==> config.mk <==
export PLATFORM = asap7
export DESIGN_NAME = cache_port_arbiter
export DESIGN_NICKNAME = d
export VERILOG_FILES = /design/src/rtl/cache_port_arbiter.sv
export SDC_FILE = /design/constraint.sdc
export NUM_CORES = 1
export LEC_CHECK = 0
export ABC_AREA = 1
export BUFFER_PORTS_ARGS = -buffer_cell BUFx4_ASAP7_75t_R
export CAP_MARGIN = 25
export CORE_MARGIN = 2.5
export CORE_UTILIZATION = 29
export CORNER = BC
export DETAILED_ROUTE_END_ITERATION = 7
export MAX_ROUTING_LAYER = M5
export PLACE_DENSITY_LB_ADDON = 0.2
export SYNTH_ARGS = -nofsm -noshare
export SYNTH_HDL_FRONTEND = slang
export SYNTH_SLANG_ARGS = --single-unit
==> constraint.sdc <==
# times in ps, capacitances in fF
create_clock -name clk -period 150 [get_ports clk]
set_input_delay 15 -clock clk [delete_from_list [all_inputs] [get_ports clk]]
set_output_delay 15 -clock clk [all_outputs]
set_load 10 [all_outputs]
==> src/rtl/cache_port_arbiter.sv <==
`default_nettype none
`timescale 1ns/1ps
// ============================================================================
// Module   : cache_port_arbiter
// Purpose  : Shares the single port of the L1 block RAM between instruction
//            fetch and data load/store. Data has priority, with an
//            anti-starvation counter for fetch, an atomic lock, and address
//            error flagging. Optional counters are enabled by ARB_PERF_EN.
// Revision : 1.0 - initial release
// ============================================================================
module cache_port_arbiter #(
    parameter int MEM_WORDS  = 3072,
    parameter int IDX_W      = 12,
    parameter int STARVE_MAX = 4
) (
    input  logic             clk,
    input  logic             reset,
    // instruction fetch port
    input  logic             if_req,
    input  logic [63:0]      if_addr,
    output logic             if_gnt,
    output logic             if_rvalid,
    output logic [31:0]      if_rdata,
    output logic             if_err,
    // data load/store port
    input  logic             d_req,
    input  logic             d_we,
    input  logic             d_lock,
    input  logic [63:0]      d_addr,
    input  logic [31:0]      d_wdata,
    output logic             d_gnt,
    output logic             d_rvalid,
    output logic [31:0]      d_rdata,
    output logic             d_err,
    // RAM port
    output logic             mem_en,
    output logic             mem_we,
    output logic [IDX_W-1:0] mem_addr,
    output logic [31:0]      mem_wdata,
    input  logic [31:0]      mem_rdata,
    // status
    output logic             locked,
    output logic [31:0]      perf_if_cnt,
    output logic [31:0]      perf_d_cnt,
    output logic [31:0]      perf_stall_cnt
);

    typedef enum logic [0:0] {
        ST_IDLE   = 1'b0,
        ST_LOCKED = 1'b1
    } state_t;

    localparam logic [3:0]  c_STARVE_MAX = 4'(STARVE_MAX);
    localparam logic [61:0] c_MEM_WORDS  = 62'(MEM_WORDS);

    state_t     r_state_q, w_state_d;
    logic [3:0] r_starve_q, w_starve_d;
    logic       r_rd_pend_q, w_rd_pend_d;   // a read response is due this cycle
    logic       r_owner_q, w_owner_d;       // 1 = response belongs to data port
    logic       r_err_q, w_err_d;           // pending response is an error

    logic       w_if_bad, w_d_bad;
    logic       w_if_gnt, w_d_gnt;
    logic       w_rsp_if, w_rsp_d;
    logic [31:0] w_rsp_data;

    // Address checks: misaligned or beyond the RAM depth
    always_comb begin
        w_if_bad = (if_addr[1:0] != 2'b00) || (if_addr[63:2] >= c_MEM_WORDS);
        w_d_bad  = (d_addr[1:0]  != 2'b00) || (d_addr[63:2]  >= c_MEM_WORDS);
    end

    // Arbitration: data first, fetch wins when starved, fetch blocked when locked
    always_comb begin
        w_if_gnt = 1'b0;
        w_d_gnt  = 1'b0;
        if (!reset) begin
            w_if_gnt = (r_state_q == ST_IDLE) && if_req &&
                       (!d_req || (r_starve_q == c_STARVE_MAX));
            w_d_gnt  = d_req && !w_if_gnt;
        end
    end

    // RAM request drive; erroring accesses are granted but never reach RAM
    always_comb begin
        mem_en    = 1'b0;
        mem_we    = 1'b0;
        mem_addr  = '0;
        mem_wdata = '0;
        if (w_if_gnt) begin
            mem_en   = !w_if_bad;
            mem_addr = if_addr[IDX_W+1:2];
        end else if (w_d_gnt) begin
            mem_en    = !w_d_bad;
            mem_we    = d_we && !w_d_bad;
            mem_addr  = d_addr[IDX_W+1:2];
            mem_wdata = d_wdata;
        end
    end

    // Next lock state and starvation count
    always_comb begin
        w_state_d  = r_state_q;
        w_starve_d = r_starve_q;
        case (r_state_q)
            ST_IDLE: begin
                if (w_d_gnt && !d_we && d_lock && !w_d_bad)
                    w_state_d = ST_LOCKED;
                if (w_if_gnt)
                    w_starve_d = 4'd0;
                else if (if_req && (r_starve_q < c_STARVE_MAX))
                    w_starve_d = r_starve_q + 4'd1;
            end
            ST_LOCKED: begin
                if (w_d_gnt && (w_d_bad || (d_we && !d_lock)))
                    w_state_d = ST_IDLE;
            end
            default: w_state_d = ST_IDLE;
        endcase
    end

    // Response tag for the read issued this cycle
    always_comb begin
        w_rd_pend_d = w_if_gnt || (w_d_gnt && !d_we);
        w_owner_d   = w_d_gnt;
        w_err_d     = w_if_gnt ? w_if_bad : w_d_bad;
    end

    // Lock state machine and starvation counter
    always_ff @(posedge clk) begin
        if (reset) begin
            r_state_q  <= ST_IDLE;
            r_starve_q <= 4'd0;
        end else begin
            r_state_q  <= w_state_d;
            r_starve_q <= w_starve_d;
        end
    end

    // Owner tag register; reset drops any in-flight response
    always_ff @(posedge clk) begin
        if (reset) begin
            r_rd_pend_q <= 1'b0;
            r_owner_q   <= 1'b0;
            r_err_q     <= 1'b0;
        end else begin
            r_rd_pend_q <= w_rd_pend_d;
            r_owner_q   <= w_owner_d;
            r_err_q     <= w_err_d;
        end
    end

    // Route the response; errors return zero data
    always_comb begin
        w_rsp_if   = !reset && r_rd_pend_q && !r_owner_q;
        w_rsp_d    = !reset && r_rd_pend_q &&  r_owner_q;
        w_rsp_data = r_err_q ? 32'd0 : mem_rdata;
    end

    assign if_gnt    = w_if_gnt;
    assign if_rvalid = w_rsp_if;
    assign if_rdata  = w_rsp_if ? w_rsp_data : 32'd0;
    assign if_err    = w_rsp_if && r_err_q;

    assign d_gnt     = w_d_gnt;
    assign d_rvalid  = w_rsp_d;
    assign d_rdata   = w_rsp_d ? w_rsp_data : 32'd0;
    assign d_err     = (w_d_gnt && d_we && w_d_bad) || (w_rsp_d && r_err_q);

    assign locked    = !reset && (r_state_q == ST_LOCKED);

`ifdef ARB_PERF_EN
    logic [31:0] r_perf_if_q, r_perf_d_q, r_perf_stall_q;
    logic        w_stall;

    assign w_stall = (if_req && !w_if_gnt) || (d_req && !w_d_gnt);

    // Saturating grant and stall counters
    always_ff @(posedge clk) begin
        if (reset) begin
            r_perf_if_q    <= 32'd0;
            r_perf_d_q     <= 32'd0;
            r_perf_stall_q <= 32'd0;
        end else begin
            if (w_if_gnt && (r_perf_if_q != 32'hFFFF_FFFF))
                r_perf_if_q <= r_perf_if_q + 32'd1;
            if (w_d_gnt && (r_perf_d_q != 32'hFFFF_FFFF))
                r_perf_d_q <= r_perf_d_q + 32'd1;
            if (w_stall && (r_perf_stall_q != 32'hFFFF_FFFF))
                r_perf_stall_q <= r_perf_stall_q + 32'd1;
        end
    end

    assign perf_if_cnt    = reset ? 32'd0 : r_perf_if_q;
    assign perf_d_cnt     = reset ? 32'd0 : r_perf_d_q;
    assign perf_stall_cnt = reset ? 32'd0 : r_perf_stall_q;
`else
    assign perf_if_cnt    = 32'd0;
    assign perf_d_cnt     = 32'd0;
    assign perf_stall_cnt = 32'd0;
`endif

endmodule
`default_nettype wire

==> asap7_excerpts/config.mk <==
# Some lines of asap7/config.mk
# The design's config.mk overrides what is set with ?=.
export DONT_USE_CELLS          = *x1p*_ASAP7* *xp*_ASAP7*
export DONT_USE_CELLS          += SDF* ICG*
export PLACE_DENSITY ?= 0.60
export MIN_ROUTING_LAYER       ?= M2
export MIN_CLK_ROUTING_LAYER   ?= M4
export MAX_ROUTING_LAYER       ?= M7
==> asap7_excerpts/tech.lef <==
# Some lines of asap7/lef/asap7_tech_1x_201209.lef
LAYER M1
  TYPE ROUTING ;
  DIRECTION VERTICAL ;
  PITCH 0.036 ;
  WIDTH 0.018 ;
END M1
LAYER M2
  TYPE ROUTING ;
  DIRECTION HORIZONTAL ;
  WIDTH 0.018 ;
  PITCH 0.045 0.036 ;
END M2
LAYER M3
  TYPE ROUTING ;
  DIRECTION VERTICAL ;
  PITCH 0.036 ;
  WIDTH 0.018 ;
END M3
LAYER M4
  TYPE ROUTING ;
  DIRECTION HORIZONTAL ;
  PITCH 0.048 ;
  WIDTH 0.024 ;
END M4
LAYER M5
  TYPE ROUTING ;
  DIRECTION VERTICAL ;
  PITCH 0.048 ;
  WIDTH 0.024 ;
END M5
LAYER M6
  TYPE ROUTING ;
  DIRECTION HORIZONTAL ;
  PITCH 0.064 ;
  WIDTH 0.032 ;
END M6
LAYER M7
  TYPE ROUTING ;
  DIRECTION VERTICAL ;
  PITCH 0.064 ;
  WIDTH 0.032 ;
  TYPE ROUTING ;
  DIRECTION VERTICAL ;
END M7
# Some lines of asap7/lef/asap7sc7p5t_28_R_1x_220121a.lef
SITE asap7sc7p5t
  CLASS CORE ;
  SIZE 0.054 BY 0.270 ;
END asap7sc7p5t
==> asap7_excerpts/setRC.tcl <==
# Some lines of asap7/setRC.tcl
# Resistance in kohm and capacitance in fF, per um of wire. Final timing uses extracted values instead.
set_layer_rc -layer M2 -resistance 4.62311E-02 -capacitance 1.84542E-01
set_layer_rc -layer M3 -resistance 3.63251E-02 -capacitance 1.53955E-01
set_layer_rc -layer M4 -resistance 2.03083E-02 -capacitance 1.89434E-01
set_layer_rc -layer M5 -resistance 1.93005E-02 -capacitance 1.71593E-01
set_layer_rc -layer M6 -resistance 1.18619E-02 -capacitance 1.76146E-01
set_layer_rc -layer M7 -resistance 1.25311E-02 -capacitance 1.47030E-01
set_wire_rc -signal -resistance 3.23151E-02 -capacitance 1.73323E-01
set_wire_rc -clock -resistance 5.13971E-02 -capacitance 1.44549E-01
==> asap7_excerpts/cells.lib <==
/* Parts of the Liberty data used for synthesis and timing (excerpt, values as in the source).
   Cells: for some kinds of gate, the type with the most instances after synthesis (run 1). Some
   cells of the worst setup path after layout (run 1) are included. Some of that path's arcs have
   their delay table, in full. Units and nominal conditions, the same in each file, are given once.
   Other cells, attributes and tables are omitted. */
/* asap7/lib/NLDM/asap7sc7p5t_AO_RVT_FF_nldm_211120.lib.gz */
library (asap7sc7p5t_AO_RVT_FF_nldm_211120) {
  delay_model : table_lookup;
  capacitive_load_unit (1,ff);
  leakage_power_unit : "1pW";
  time_unit : "1ps";
  voltage_unit : "1V";
  nom_temperature : 0;
  nom_voltage : 0.77;
  operating_conditions (PVT_0P77V_0C) {
    process : 1;
    temperature : 0;
    voltage : 0.77;
  }
  lu_table_template (delay_template_7x7_x1) {
    variable_1 : input_net_transition;
    variable_2 : total_output_net_capacitance;
  }
  cell (AO21x2_ASAP7_75t_R) {
    area : 0.10206;
    pin (Y) {
      direction : output;
      function : "(A1 * A2) + (B)";
      max_capacitance : 92.16;
      timing () {
        related_pin : "A2";
        timing_sense : positive_unate;
        timing_type : combinational;
        cell_fall (delay_template_7x7_x1) {
          index_1 ("5, 10, 20, 40, 80, 160, 320");
          index_2 ("1.44, 2.88, 5.76, 11.52, 23.04, 46.08, 92.16");
          values ( \
            "16.7343, 19.2061, 23.3113, 30.533, 44.1168, 70.8559, 124.174", \
            "18.0613, 20.5338, 24.6547, 31.8668, 45.4693, 72.2183, 125.54", \
            "21.1075, 23.5467, 27.6445, 34.8209, 48.4105, 75.1648, 128.49", \
            "25.8621, 28.4088, 32.6052, 39.9467, 53.5583, 80.3119, 133.636", \
            "32.5199, 35.1963, 39.4532, 46.8562, 60.6122, 87.4001, 140.715", \
            "41.918, 44.8302, 49.3718, 56.8789, 70.5378, 97.3706, 150.884", \
            "55.5977, 58.8653, 63.8751, 71.8558, 85.725, 112.469, 165.646" \
          );
        }
      }
    }
    pin (A1) {
      direction : input;
      capacitance : 0.619635;
      rise_capacitance : 0.619635;
      fall_capacitance : 0.612907;
    }
    pin (A2) {
      direction : input;
      capacitance : 0.635558;
      rise_capacitance : 0.635482;
      fall_capacitance : 0.635558;
    }
    pin (B) {
      direction : input;
      capacitance : 0.635811;
      rise_capacitance : 0.628616;
      fall_capacitance : 0.635811;
    }
  }
  cell (AO32x1_ASAP7_75t_R) {
    area : 0.11664;
    leakage_power () {
      value : 81.0493;
    }
    pin (Y) {
      direction : output;
      function : "(A1 * A2 * A3) + (B1 * B2)";
      max_capacitance : 46.08;
    }
    pin (A1) {
      direction : input;
      capacitance : 0.555933;
      rise_capacitance : 0.551033;
      fall_capacitance : 0.555933;
    }
    pin (A2) {
      direction : input;
      capacitance : 0.469737;
      rise_capacitance : 0.469737;
      fall_capacitance : 0.466388;
    }
    pin (A3) {
      direction : input;
      capacitance : 0.517448;
      rise_capacitance : 0.517448;
      fall_capacitance : 0.513832;
    }
    pin (B1) {
      direction : input;
      capacitance : 0.485909;
      rise_capacitance : 0.485159;
      fall_capacitance : 0.485909;
    }
    pin (B2) {
      direction : input;
      capacitance : 0.443089;
      rise_capacitance : 0.443089;
      fall_capacitance : 0.437955;
    }
  }
}
/* asap7/lib/NLDM/asap7sc7p5t_INVBUF_RVT_FF_nldm_220122.lib.gz */
library (asap7sc7p5t_INVBUF_RVT_FF_nldm_211120) {
  lu_table_template (delay_template_7x7_x1) {
    variable_1 : input_net_transition;
    variable_2 : total_output_net_capacitance;
  }
  cell (BUFx2_ASAP7_75t_R) {
    area : 0.0729;
    leakage_power () {
      value : 86.9786;
    }
    pin (Y) {
      direction : output;
      function : "A";
      max_capacitance : 92.16;
    }
    pin (A) {
      direction : input;
      capacitance : 0.577042;
      rise_capacitance : 0.577042;
      fall_capacitance : 0.576706;
    }
  }
  cell (BUFx6f_ASAP7_75t_R) {
    area : 0.1458;
    pin (Y) {
      direction : output;
      function : "A";
      max_capacitance : 184.32;
      timing () {
        related_pin : "A";
        timing_sense : positive_unate;
        timing_type : combinational;
        cell_fall (delay_template_7x7_x1) {
          index_1 ("5, 10, 20, 40, 80, 160, 320");
          index_2 ("2.88, 5.76, 11.52, 23.04, 46.08, 92.16, 184.32");
          values ( \
            "11.6621, 13.293, 16.0337, 20.8956, 30.1405, 48.369, 84.7359", \
            "13.3651, 14.9841, 17.745, 22.5971, 31.841, 50.0699, 86.4332", \
            "16.4406, 18.0847, 20.795, 25.6444, 34.9128, 53.1437, 89.5148", \
            "20.8547, 22.59, 25.426, 30.38, 39.6808, 57.9089, 94.2168", \
            "27.0463, 28.9333, 31.9833, 37.1106, 46.4456, 64.7215, 101.006", \
            "35.7222, 37.8226, 41.1084, 46.4533, 55.8543, 74.0139, 110.301", \
            "48.2373, 50.5824, 54.2681, 60.1279, 69.7688, 87.9994, 124.265" \
          );
        }
      }
    }
    pin (A) {
      direction : input;
      capacitance : 1.33316;
      rise_capacitance : 1.33316;
      fall_capacitance : 1.32962;
    }
  }
}
/* asap7/lib/NLDM/asap7sc7p5t_SIMPLE_RVT_FF_nldm_211120.lib.gz */
library (asap7sc7p5t_SIMPLE_RVT_FF_nldm_250407) {
  cell (AND3x1_ASAP7_75t_R) {
    area : 0.08748;
    cell_leakage_power : 64.4823;
    leakage_power () {
      value : 64.4823;
    }
    pin (Y) {
      direction : output;
      function : "(A * B * C)";
      max_capacitance : 46.08;
    }
    pin (A) {
      direction : input;
      capacitance : 0.653322;
      rise_capacitance : 0.652422;
      fall_capacitance : 0.653322;
    }
    pin (B) {
      direction : input;
      capacitance : 0.612447;
      rise_capacitance : 0.612447;
      fall_capacitance : 0.601276;
    }
    pin (C) {
      direction : input;
      capacitance : 0.645417;
      rise_capacitance : 0.645417;
      fall_capacitance : 0.633478;
    }
  }
  cell (NAND2x1_ASAP7_75t_R) {
    area : 0.08748;
    cell_leakage_power : 73.0228;
    leakage_power () {
      value : 73.0228;
    }
    pin (Y) {
      direction : output;
      function : "(!A) + (!B)";
      max_capacitance : 46.08;
    }
    pin (A) {
      direction : input;
      capacitance : 1.07898;
      rise_capacitance : 1.07898;
      fall_capacitance : 1.04531;
    }
    pin (B) {
      direction : input;
      capacitance : 1.08055;
      rise_capacitance : 1.07894;
      fall_capacitance : 1.08055;
    }
  }
  cell (NOR2x1_ASAP7_75t_R) {
    area : 0.08748;
    cell_leakage_power : 45.8729;
    leakage_power () {
      value : 45.8729;
    }
    pin (Y) {
      direction : output;
      function : "(!A * !B)";
      max_capacitance : 46.08;
    }
    pin (A) {
      direction : input;
      capacitance : 1.08944;
      rise_capacitance : 1.05275;
      fall_capacitance : 1.08944;
    }
    pin (B) {
      direction : input;
      capacitance : 1.10419;
      rise_capacitance : 1.10419;
      fall_capacitance : 1.10223;
    }
  }
}
* Use of the excerpt's cells after synthesis (run 1)
** Instances and area
- BUFx2 :: number 113, area of all instances 8.238 um^2
- AND3x1 :: number 101, area of all instances 8.835 um^2
- NOR2x1 :: number 68, area of all instances 5.949 um^2
- NAND2x1 :: number 24, area of all instances 2.100 um^2
- AO32x1 :: number 12, area of all instances 1.400 um^2
- BUFx6f :: number 5, area of all instances 0.729 um^2
- types not in the excerpt (19) :: number 55, area of all instances 6.430 um^2
- all cells :: number 378, area of all instances 33.680 um^2

* Worst setup path after layout (run 1), arc by arc
Loads are pin plus wire capacitance. Wire resistance can move a delay away from a plain table lookup.
** Launch
- Kind :: reg2out
- Launch clock arrival :: 34.2 ps
** Arcs
- DFFHQNx1 :: pins CLK -> QN, transitions rise -> fall, wire delay to the input 0.0 ps, input slew 9.3 ps, fanout 2, output load 2.25 fF, cell delay 40.2 ps, output arrival 74.4 ps
- INVx2 :: pins A -> Y, transitions fall -> rise, wire delay to the input 0.2 ps, input slew 22.1 ps, fanout 2, output load 1.84 fF, cell delay 9.4 ps, output arrival 84.0 ps
- NOR2x1 :: pins B -> Y, transitions rise -> fall, wire delay to the input 0.1 ps, input slew 11.2 ps, fanout 1, output load 0.77 fF, cell delay 7.4 ps, output arrival 91.5 ps
- AO21x2 :: pins A2 -> Y, transitions fall -> fall, wire delay to the input 0.1 ps, input slew 12.0 ps, fanout 2, output load 3.03 fF, cell delay 21.3 ps, output arrival 112.9 ps
- NAND2x2 :: pins B -> Y, transitions fall -> rise, wire delay to the input 0.2 ps, input slew 12.2 ps, fanout 6, output load 10.61 fF, cell delay 20.8 ps, output arrival 133.9 ps
- NOR2x2 :: pins A -> Y, transitions rise -> fall, wire delay to the input 1.0 ps, input slew 39.1 ps, fanout 8, output load 5.85 fF, cell delay 21.2 ps, output arrival 156.1 ps
- AO32x2 :: pins B2 -> Y, transitions fall -> fall, wire delay to the input 1.3 ps, input slew 26.3 ps, fanout 1, output load 1.45 fF, cell delay 32.4 ps, output arrival 189.8 ps
- BUFx6f :: pins A -> Y, transitions fall -> fall, wire delay to the input 0.2 ps, input slew 10.6 ps, fanout 1, output load 10.58 fF, cell delay 16.5 ps, output arrival 206.4 ps
** At the end point
- Data arrival time :: 208.2 ps
- Data required time :: 135.0 ps
- Setup slack :: -73.2 ps

==> metrics.txt, run 1 <==
outcome finished with violations; failing checks negative setup slack; CTS Buf Count 3; worst hold path class input port to flip-flop; Leakage Power 77.7 nW; # rows 39; crit start category flip-flop; wire per inst 3.25 um; M4 wire len 512 um; Yosys warning total 1; CTS H-Tree Depth 1; CTS Root Buffer Type BUFx4; Setup-failing EPs final 122; die height 15.8 um; Starting Density 29.9%; hold-fix buffers at CTS 0; Yosys reg bits 8; sequential fraction of the synthesis area 6.93%; fin nets 921; DIE AREA 249 sq um; wire length on M3 1050 um; clock share of power 7.8%; first-pass GRT wire length 3390 um; vias per cell 5.99; Syn Std Cell Area 33.7 sq um; register area 2.35 sq um; area of the multi-input gates 30.8 sq um; Synth top area share 26.2%; Routed Wire Length 2600 um; Mean Syn Cell Area 0.0891 sq um; routed length on M2 688 um; Yosys cell types 25; Mapped Cells 378; Final WS setup -73.2 ps; kind of critical path flip-flop to primary output; Power, Total 950 uW; Antenna diodes 0; # fillers 475; Seq pwr share 9.1%; largest net degree at the start of global routing 33; Sink Count 8; Worst-Skew Late Latency 34 ps; Antenna Nets Post-Route 0; initial DRC count 106; Layout area overhead 166%; Crit. End Element primary output; Worst Max-Slew Pin Slew 39.6 ps; CTS tree built; Final HPWL DP 2070 um; Switching Share 51.0%; final-report max-slew violation count 0; Critical Path AT 208 ps; CTS clk-pin slew, worst paths 9 ps; Top Ports 411; Crit Path Max Fanout 8; DRC errors left 0; share of layout cells above drive strength 1 65.5%; Yosys top cell by area AND3x1; VDD IR-drop max 5.31 mV; pre-CTS setup slack -48.8 ps; FMAX 4480 MHz; placed cells 771; Tmin final 223 ps; core area 113 sq um; routability cong. 0.655; drt first pass iters 4; Comb power frac 83.1%; Die Width 15.8 um; deepest clock path buffer count 2; vias in the first global route 4800; GRT overflow 0; Finished Layout Cells 799; Area contributors post-synth AND3x1 26%, BUFx2 24%, NOR2x1 18%; total track usage 14.8%; IO Port Bufs 314; cell-internal power 465 uW; RSZ-0062 raised after global routing yes; P_sw 485 uW; relative slew slack 87.6%; final hold vios 0; vias 4785; Setup Skew 0.642 ps; Tcrit/Tclk final 149%; PD cells 10600 nW/um^2; Max-Cap Viols 0; CP required 135 ps
==> cell families (layout without fill, tap and decap cells) <==
group,Yosys count,count (layout),synth area share (%)
and+or+nand+nor,213,215,56.0
buffers and inverters,133,379,28.9
DFF,8,8,6.93
AOI/OAI and AO/OA,22,22,7.62
other,1,96,0.130
xor gates and xnor gates,1,1,0.476
==> repair_timing <==
action	4_1_cts	5_1_grt
setup endpoints to repair	120	122
pin swaps	28	21
cloned	11	0
gates resized for setup	331	32
setup buffers	12	5
==> critical path, cell delays in order, from the launching register on <==
cell      delay, ps
DFFHQNx1         40
INVx2             9
NOR2x1            7
AO21x2           21
NAND2x2          21
NOR2x2           21
AO32x2           32
BUFx6f           16
==> sequential cells by signal, indices dropped and copies added (netlist names) <==
register and cells:
r_owner_q 1, r_state_q 1, r_starve_q 4, r_err_q 1, r_rd_pend_q 1
==> path summary, 6_finish.rpt <==
path	end	cells after the start	slack (ps)	from
worst max-delay path	mem_addr[8]	7	-73	r_starve_q[3]
worst min-delay path	r_rd_pend_q	3	13	d_we
worst max register to register	r_err_q	9	-23	r_starve_q[3]
worst min register to register	r_starve_q[3]	2	46	r_starve_q[3]
==> through the flow <==
stage	utilization, %	setup TNS (ps)	area [sq um]	hold WS, ps
after global placement	62.6	-1910	70.4	45.5
after detailed placement	62.6	-1929	70.4	45.2
after global routing	79.6	-5988	89.6	12.7
after floorplan	-	-991	42.3	25.8
final	79.6	-5417	89.6	12.8
after CTS	76.8	-5306	86.5	12.1
==> layer usage <==
metal,vias up,track usage [%],part of all wire [%]
M6,0,-,0
M1,1756,-,-
M5,0,7.50,14
M3,521,20.6,40
M4,213,11.5,20
M7,-,-,0
M2,2295,17.4,26
==> cells in the mapped netlist <==
cell type and count:
TIELOx1 1, NAND2x1 24, AOI211x1 1, NOR2x1 68, OAI22x1 1, AO32x1 12, OR2x2 2, BUFx2 113
INVx1 12, XOR2x2 1, AOI21x1 1, BUFx4f 1, NOR2x2 1, BUFx6f 5, AND4x1 6, AND3x1 101
NAND2x2 1, AND2x2 9, AO22x1 1, INVx2 2, OA21x2 1, OR4x1 1, AO21x1 3, DFFHQNx1 8
OAI21x1 2
==> power groups by stage <==
stage               Sequential [mW]  Combinational [mW]  Clock, mW
detailed placement           0.0880               0.683          0
CTS                          0.0866               0.763     0.0749
global route                 0.0866               0.808     0.0793
finish                       0.0866               0.790     0.0741
floorplan                    0.0876               0.471          0
global placement             0.0880               0.679          0
==> placed cells by master (no fill, tap or decap), drive strengths merged <==
master	count
AND2	9
AND3	101
AND4	6
AO21	3
AO22	1
AO32	12
AOI21	1
AOI211	1
BUF	365
DFFHQN	8
INV	14
NAND2	26
NOR2	70
OA21	1
OAI21	2
OAI22	1
OR2	2
OR4	1
TIELO	96
XOR2	1
==> cell type report <==
type / instances / share of cell area (%)
timing repair buffer: 362 / 54.6
multi-input combinational: 238 / 34.4
tie: 96 / 4.69
sequential: 8 / 2.62
tap: 78 / 2.54
inverter: 14 / 0.830
clock buffer: 3 / 0.342
Note: power is estimated with default switching activity, not from simulation.
==> run 2, diff against run 1 <==
- GPL_TIMING_DRIVEN: default -> 0
==> run 2 against run 1 <==
The run still ends with negative setup slack unresolved. Combinational power increased by 8.9%. Critical path depth up 1. Global-route usage is 1.1 points higher. Via count rose by 10%. Non-clock buffer count grew 98. First-iteration DRC count fell by 45%. Sequential share of layout area shrank 0.21 points. Sequential power down 0.7%. Wire length is 9.3% higher. Register-to-register slack worse by 4 ps.
==> metrics.txt, run 2 (same netlist as run 1, synthesis figures left out) <==
drt first pass iters 2; Worst Max-Slew Pin Slew 53.9 ps; Routed Wire Length 2840 um; Antenna diodes 0; vias in the first global route 5178; final-report max-slew violation count 0; area of the multi-input gates 30.6 sq um; core area 113 sq um; Antenna Nets Post-Route 0; worst-path cell chain INVx2, NOR2x1, AO21x1, NAND2x2, NOR2x2, BUFx6f, AO32x2, BUFx6f; vias 5267; Tcrit/Tclk final 150%; Leakage Power 84.7 nW; fin nets 1017; DRC errors left 0; Max-Cap Viols 0; Setup Skew 1.20 ps; first-pass GRT wire length 3630 um; Die Width 15.8 um; commonest non-fill, non-tap cells in the layout 201 x BUFx4, 102 x BUFx2, 99 x BUFx6f; wire per inst 3.17 um; Setup-failing EPs final 123; Final HPWL DP 2190 um; top sig layer M5; Layout area overhead 187%; CTS clk-pin slew, worst paths 10 ps; worst hold path class input port to flip-flop; CTS Root Buffer Type BUFx4; FMAX 4440 MHz; M4 wire len 568 um; CTS Buf Count 3; failing checks negative setup slack; outcome finished with violations; Sink Count 8; Final WS setup -75.2 ps; Finished Core Util 86.0%; relative slew slack 83.1%; Power, Total 1.02 mW; register area 2.33 sq um; PD cells 10500 nW/um^2; hold-fix buffers at CTS 0; routed length on M2 728 um; final hold vios 0; crit start category flip-flop; die height 15.8 um; setup TNS -5677 ps; CTS tree built; RSZ-0062 raised after global routing yes; Top Ports 411; Starting Density 29.9%; total track usage 16.0%; max incr delay on CP 40 ps; slowest CP cell DFFHQNx1; most common cell after layout, fill and taps aside BUFx4; Largest register FFs 4; # fillers 437; vias per cell 5.88; # rows 39; largest net degree at the start of global routing 11; Critical Path AT 210 ps; kind of critical path flip-flop to primary output; Tmin final 225 ps; IO Port Bufs 314; deepest clock path buffer count 2; Most common cell on crit path BUFx6f; Crit Path Max Fanout 10; Crit. End Element primary output; initial DRC count 58; CP required 135 ps; Worst-Skew Late Latency 35 ps; VDD IR-drop max 6.29 mV; share of layout cells above drive strength 1 69.3%; DIE AREA 249 sq um; GRT overflow 0; wire length on M3 1160 um; Most flops, register r_starve_q; CTS H-Tree Depth 1; routability cong. 0.627; r2r setup slk -27 ps
run 2: layout make-up:
class / count / share of cell area [%]
Tap cell: 78 / 2.35
Clock buffer: 3 / 0.316
Sequential cell: 8 / 2.41
Buffer: 117 / 10.5
Tie cell: 96 / 4.34
Timing Repair Buffer: 343 / 47.7
Inverter: 14 / 0.753
Multi-Input combinational cell: 236 / 31.6
run 2: power by group:
group | switching [mW] | internal (mW) | total (mW)
combinational | 0.474 | 0.386 | 0.860
sequential | 0.00202 | 0.0840 | 0.0860
clock | 0.0278 | 0.0476 | 0.0754
total | 0.504 | 0.517 | 1.02
run 2: worst paths after layout:
check	startpoint	endpoint	cells past startpoint
setup reg to reg	r_starve_q[3]	r_state_q	10
hold / removal	d_we	r_rd_pend_q	3
hold reg to reg	r_starve_q[3]	r_starve_q[3]	2
setup / recovery	r_starve_q[3]	mem_addr[6]	8
run 2: per-stage QoR:
| step | worst slack, ps | instances | hold WS (ps) | instance area (sq um) |
|---|---|---|---|---|
| 5_1_grt | -81.2 | 895 | 11.6 | 96.8 |
| 3_5_place_dp | -44.7 | 865 | 45.8 | 76.6 |
| 4_1_cts | -73.4 | 889 | 10.3 | 92.6 |
| 3_3_place_gp | -43.1 | 865 | 44.8 | 76.6 |
| 6_report | -75.2 | 895 | 10.9 | 96.8 |
| 2_1_floorplan | -29.7 | 473 | 25.8 | 42.3 |
run 2: per-layer routing:
layer | GRT usage [%] | vias to the layer above
M7 | - | -
M6 | - | 0
M5 | 8.26 | 0
M4 | 11.9 | 224
M3 | 22.5 | 580
M2 | 18.7 | 2517
M1 | - | 1946
run 2: worst max-delay path: cells and delay by family (launching register included):
kind | cells | cell delay (ps)
buf+inv | 3 | 43
simple gates | 3 | 37
compound gates | 2 | 50
flops | 1 | 40
run 2: timing repair:
action,in CTS,in global routing
cloned,7,5
setup endpoints to repair,122,123
pin swaps,14,12
resized for setup,352,49
setup buffers,14,6
==> run 3, diff against run 2 <==
- CORE_UTILIZATION: 29 -> 32
- clock period: 150 -> 225 ps (I/O delays scaled with it)
==> run 3 against run 2 <==
The flow now finishes without violations. Via count shrank 9.7%. Clock-buffer cell count is the same. Sequential cell count is the same. Sequential share of layout area grew 0.70 points. First-iteration DRC count shrank 19%. Global-route usage shrank 0.98 points. Sequential power shrank 34%. Hold slack gained 13 ps. Cell count shrank 2.8%. Critical endpoint unchanged. Highest routed layer unchanged.
==> metrics.txt, run 3 (same netlist as run 1, synthesis figures left out) <==
CP required 203 ps; VDD IR-drop max 3.40 mV; Post-DP Area 72.0 sq um; # rows 37; Top Ports 411; Final WS setup 0.971 ps; FMAX 4460 MHz; Worst-Skew Late Latency 28 ps; wire length on M3 910 um; Leakage Power 55.1 nW; routed length on M2 587 um; pre-CTS setup slack 26.0 ps; Routed Wire Length 2370 um; fin nets 996; Sink Count 8; most common cell after layout, fill and taps aside BUFx4; M4 wire len 618 um; CTS clk-pin slew, worst paths 12 ps; Antenna Nets Post-Route 0; top sig layer M5; Finished Core Util 73.5%; deepest clock path buffer count 2; CTS tree built; vias in the first global route 4672; Hold Slack 23.7 ps; PD cells 7920 nW/um^2; die height 15.3 um; wire per inst 2.72 um; first-pass GRT wire length 3160 um; Antenna diodes 0; Setup-failing EPs final 0; core area 102 sq um; initial DRC count 47; CTS Root Buffer Type BUFx2; outcome finished, final reports clean; share of layout cells above drive strength 1 57.9%; drt first pass iters 4; Die Width 15.3 um; Worst Max-Slew Pin Slew 54.0 ps; largest net degree at the start of global routing 11; CTS Buf Count 3; Starting Density 33.0%; crit start category flip-flop; CTS H-Tree Depth 1; GRT overflow 0; post-route cell area 74.9 sq um; Tcrit/Tclk final 99.6%; commonest non-fill, non-tap cells in the layout 269 x BUFx4, 116 x BUFx2, 101 x AND3x1; Crit Path Max Fanout 10; Setup Skew 1.16 ps; routability cong. 0.659; Critical Path AT 202 ps; final-report max-slew violation count 0; relative slew slack 83.1%; vias per cell 5.47; DRC errors left 0; Most flops, register r_starve_q; Layout area overhead 122%; kind of critical path flip-flop to primary output; hold-fix buffers at CTS 0; IO Port Bufs 314; Final HPWL DP 2270 um; Largest register FFs 4; RSZ-0062 raised after global routing yes; worst hold path class input port to flip-flop; final hold vios 0; vias 4756; Tmin final 224 ps; total track usage 15.0%; Max-Cap Viols 0; Crit. End Element primary output; DIE AREA 233 sq um
[run 3: area by class of cell]
class / instances / area, sq um
repair buffers: 320 / 34.5
fillers: 573 / 27.0
multi-input cells: 236 / 21.8
plain buffers: 119 / 9.11
tie cells: 96 / 4.20
flip-flops and latches: 8 / 2.33
well taps: 74 / 2.16
inverters: 14 / 0.642
clock buffers: 3 / 0.219
[run 3: worst paths after layout]
check	from	endpoint	slack [ps]	depth (start not counted)
hold reg to reg	r_starve_q[3]	r_starve_q[3]	46	2
setup / recovery	r_starve_q[3]	mem_addr[6]	1	8
hold / removal	d_we	r_rd_pend_q	24	3
setup reg to reg	r_starve_q[3]	r_state_q	68	9
[run 3: critical path: stages, from the launching register on]
cell and delay (ps):
DFFHQNx1 40, INVx2 9, NOR2x1 7, AO21x1 20, NAND2x2 17, NOR2x2 15
BUFx6f 17, AO32x1 26, BUFx6f 18
[run 3: report_power, final]
part,total [mW],internal [mW],switching (mW)
clock network,0.0366,0.0179,0.0187
logic,0.500,0.211,0.288
registers,0.0570,0.0558,0.00112
total,0.593,0.285,0.308
[run 3: per-layer routing]
metal | vias up | track usage [%]
M1 | 1904 | -
M2 | 2145 | 16.0
M3 | 527 | 20.2
M4 | 180 | 14.9
M5 | 0 | 6.87
M6 | 0 | -
M7 | - | -
[run 3: metrics by stage]
step | std cells | power (mW) | setup TNS (ps)
final | 870 | 0.593 | 0
after global routing | 870 | 0.610 | -139
after CTS | 867 | 0.576 | 0
after detailed placement | 861 | 0.537 | 0
after global placement | 861 | 0.534 | 0
after floorplan | 473 | 0.360 | 0
[run 3: repair_timing]
action                                  4_1_cts  5_1_grt
pin swaps                                     2        8
endpoints found under the setup margin       21       45
hold endpoints to repair                      0        0
resized for setup                            21       72
setup buffers                                 3        3
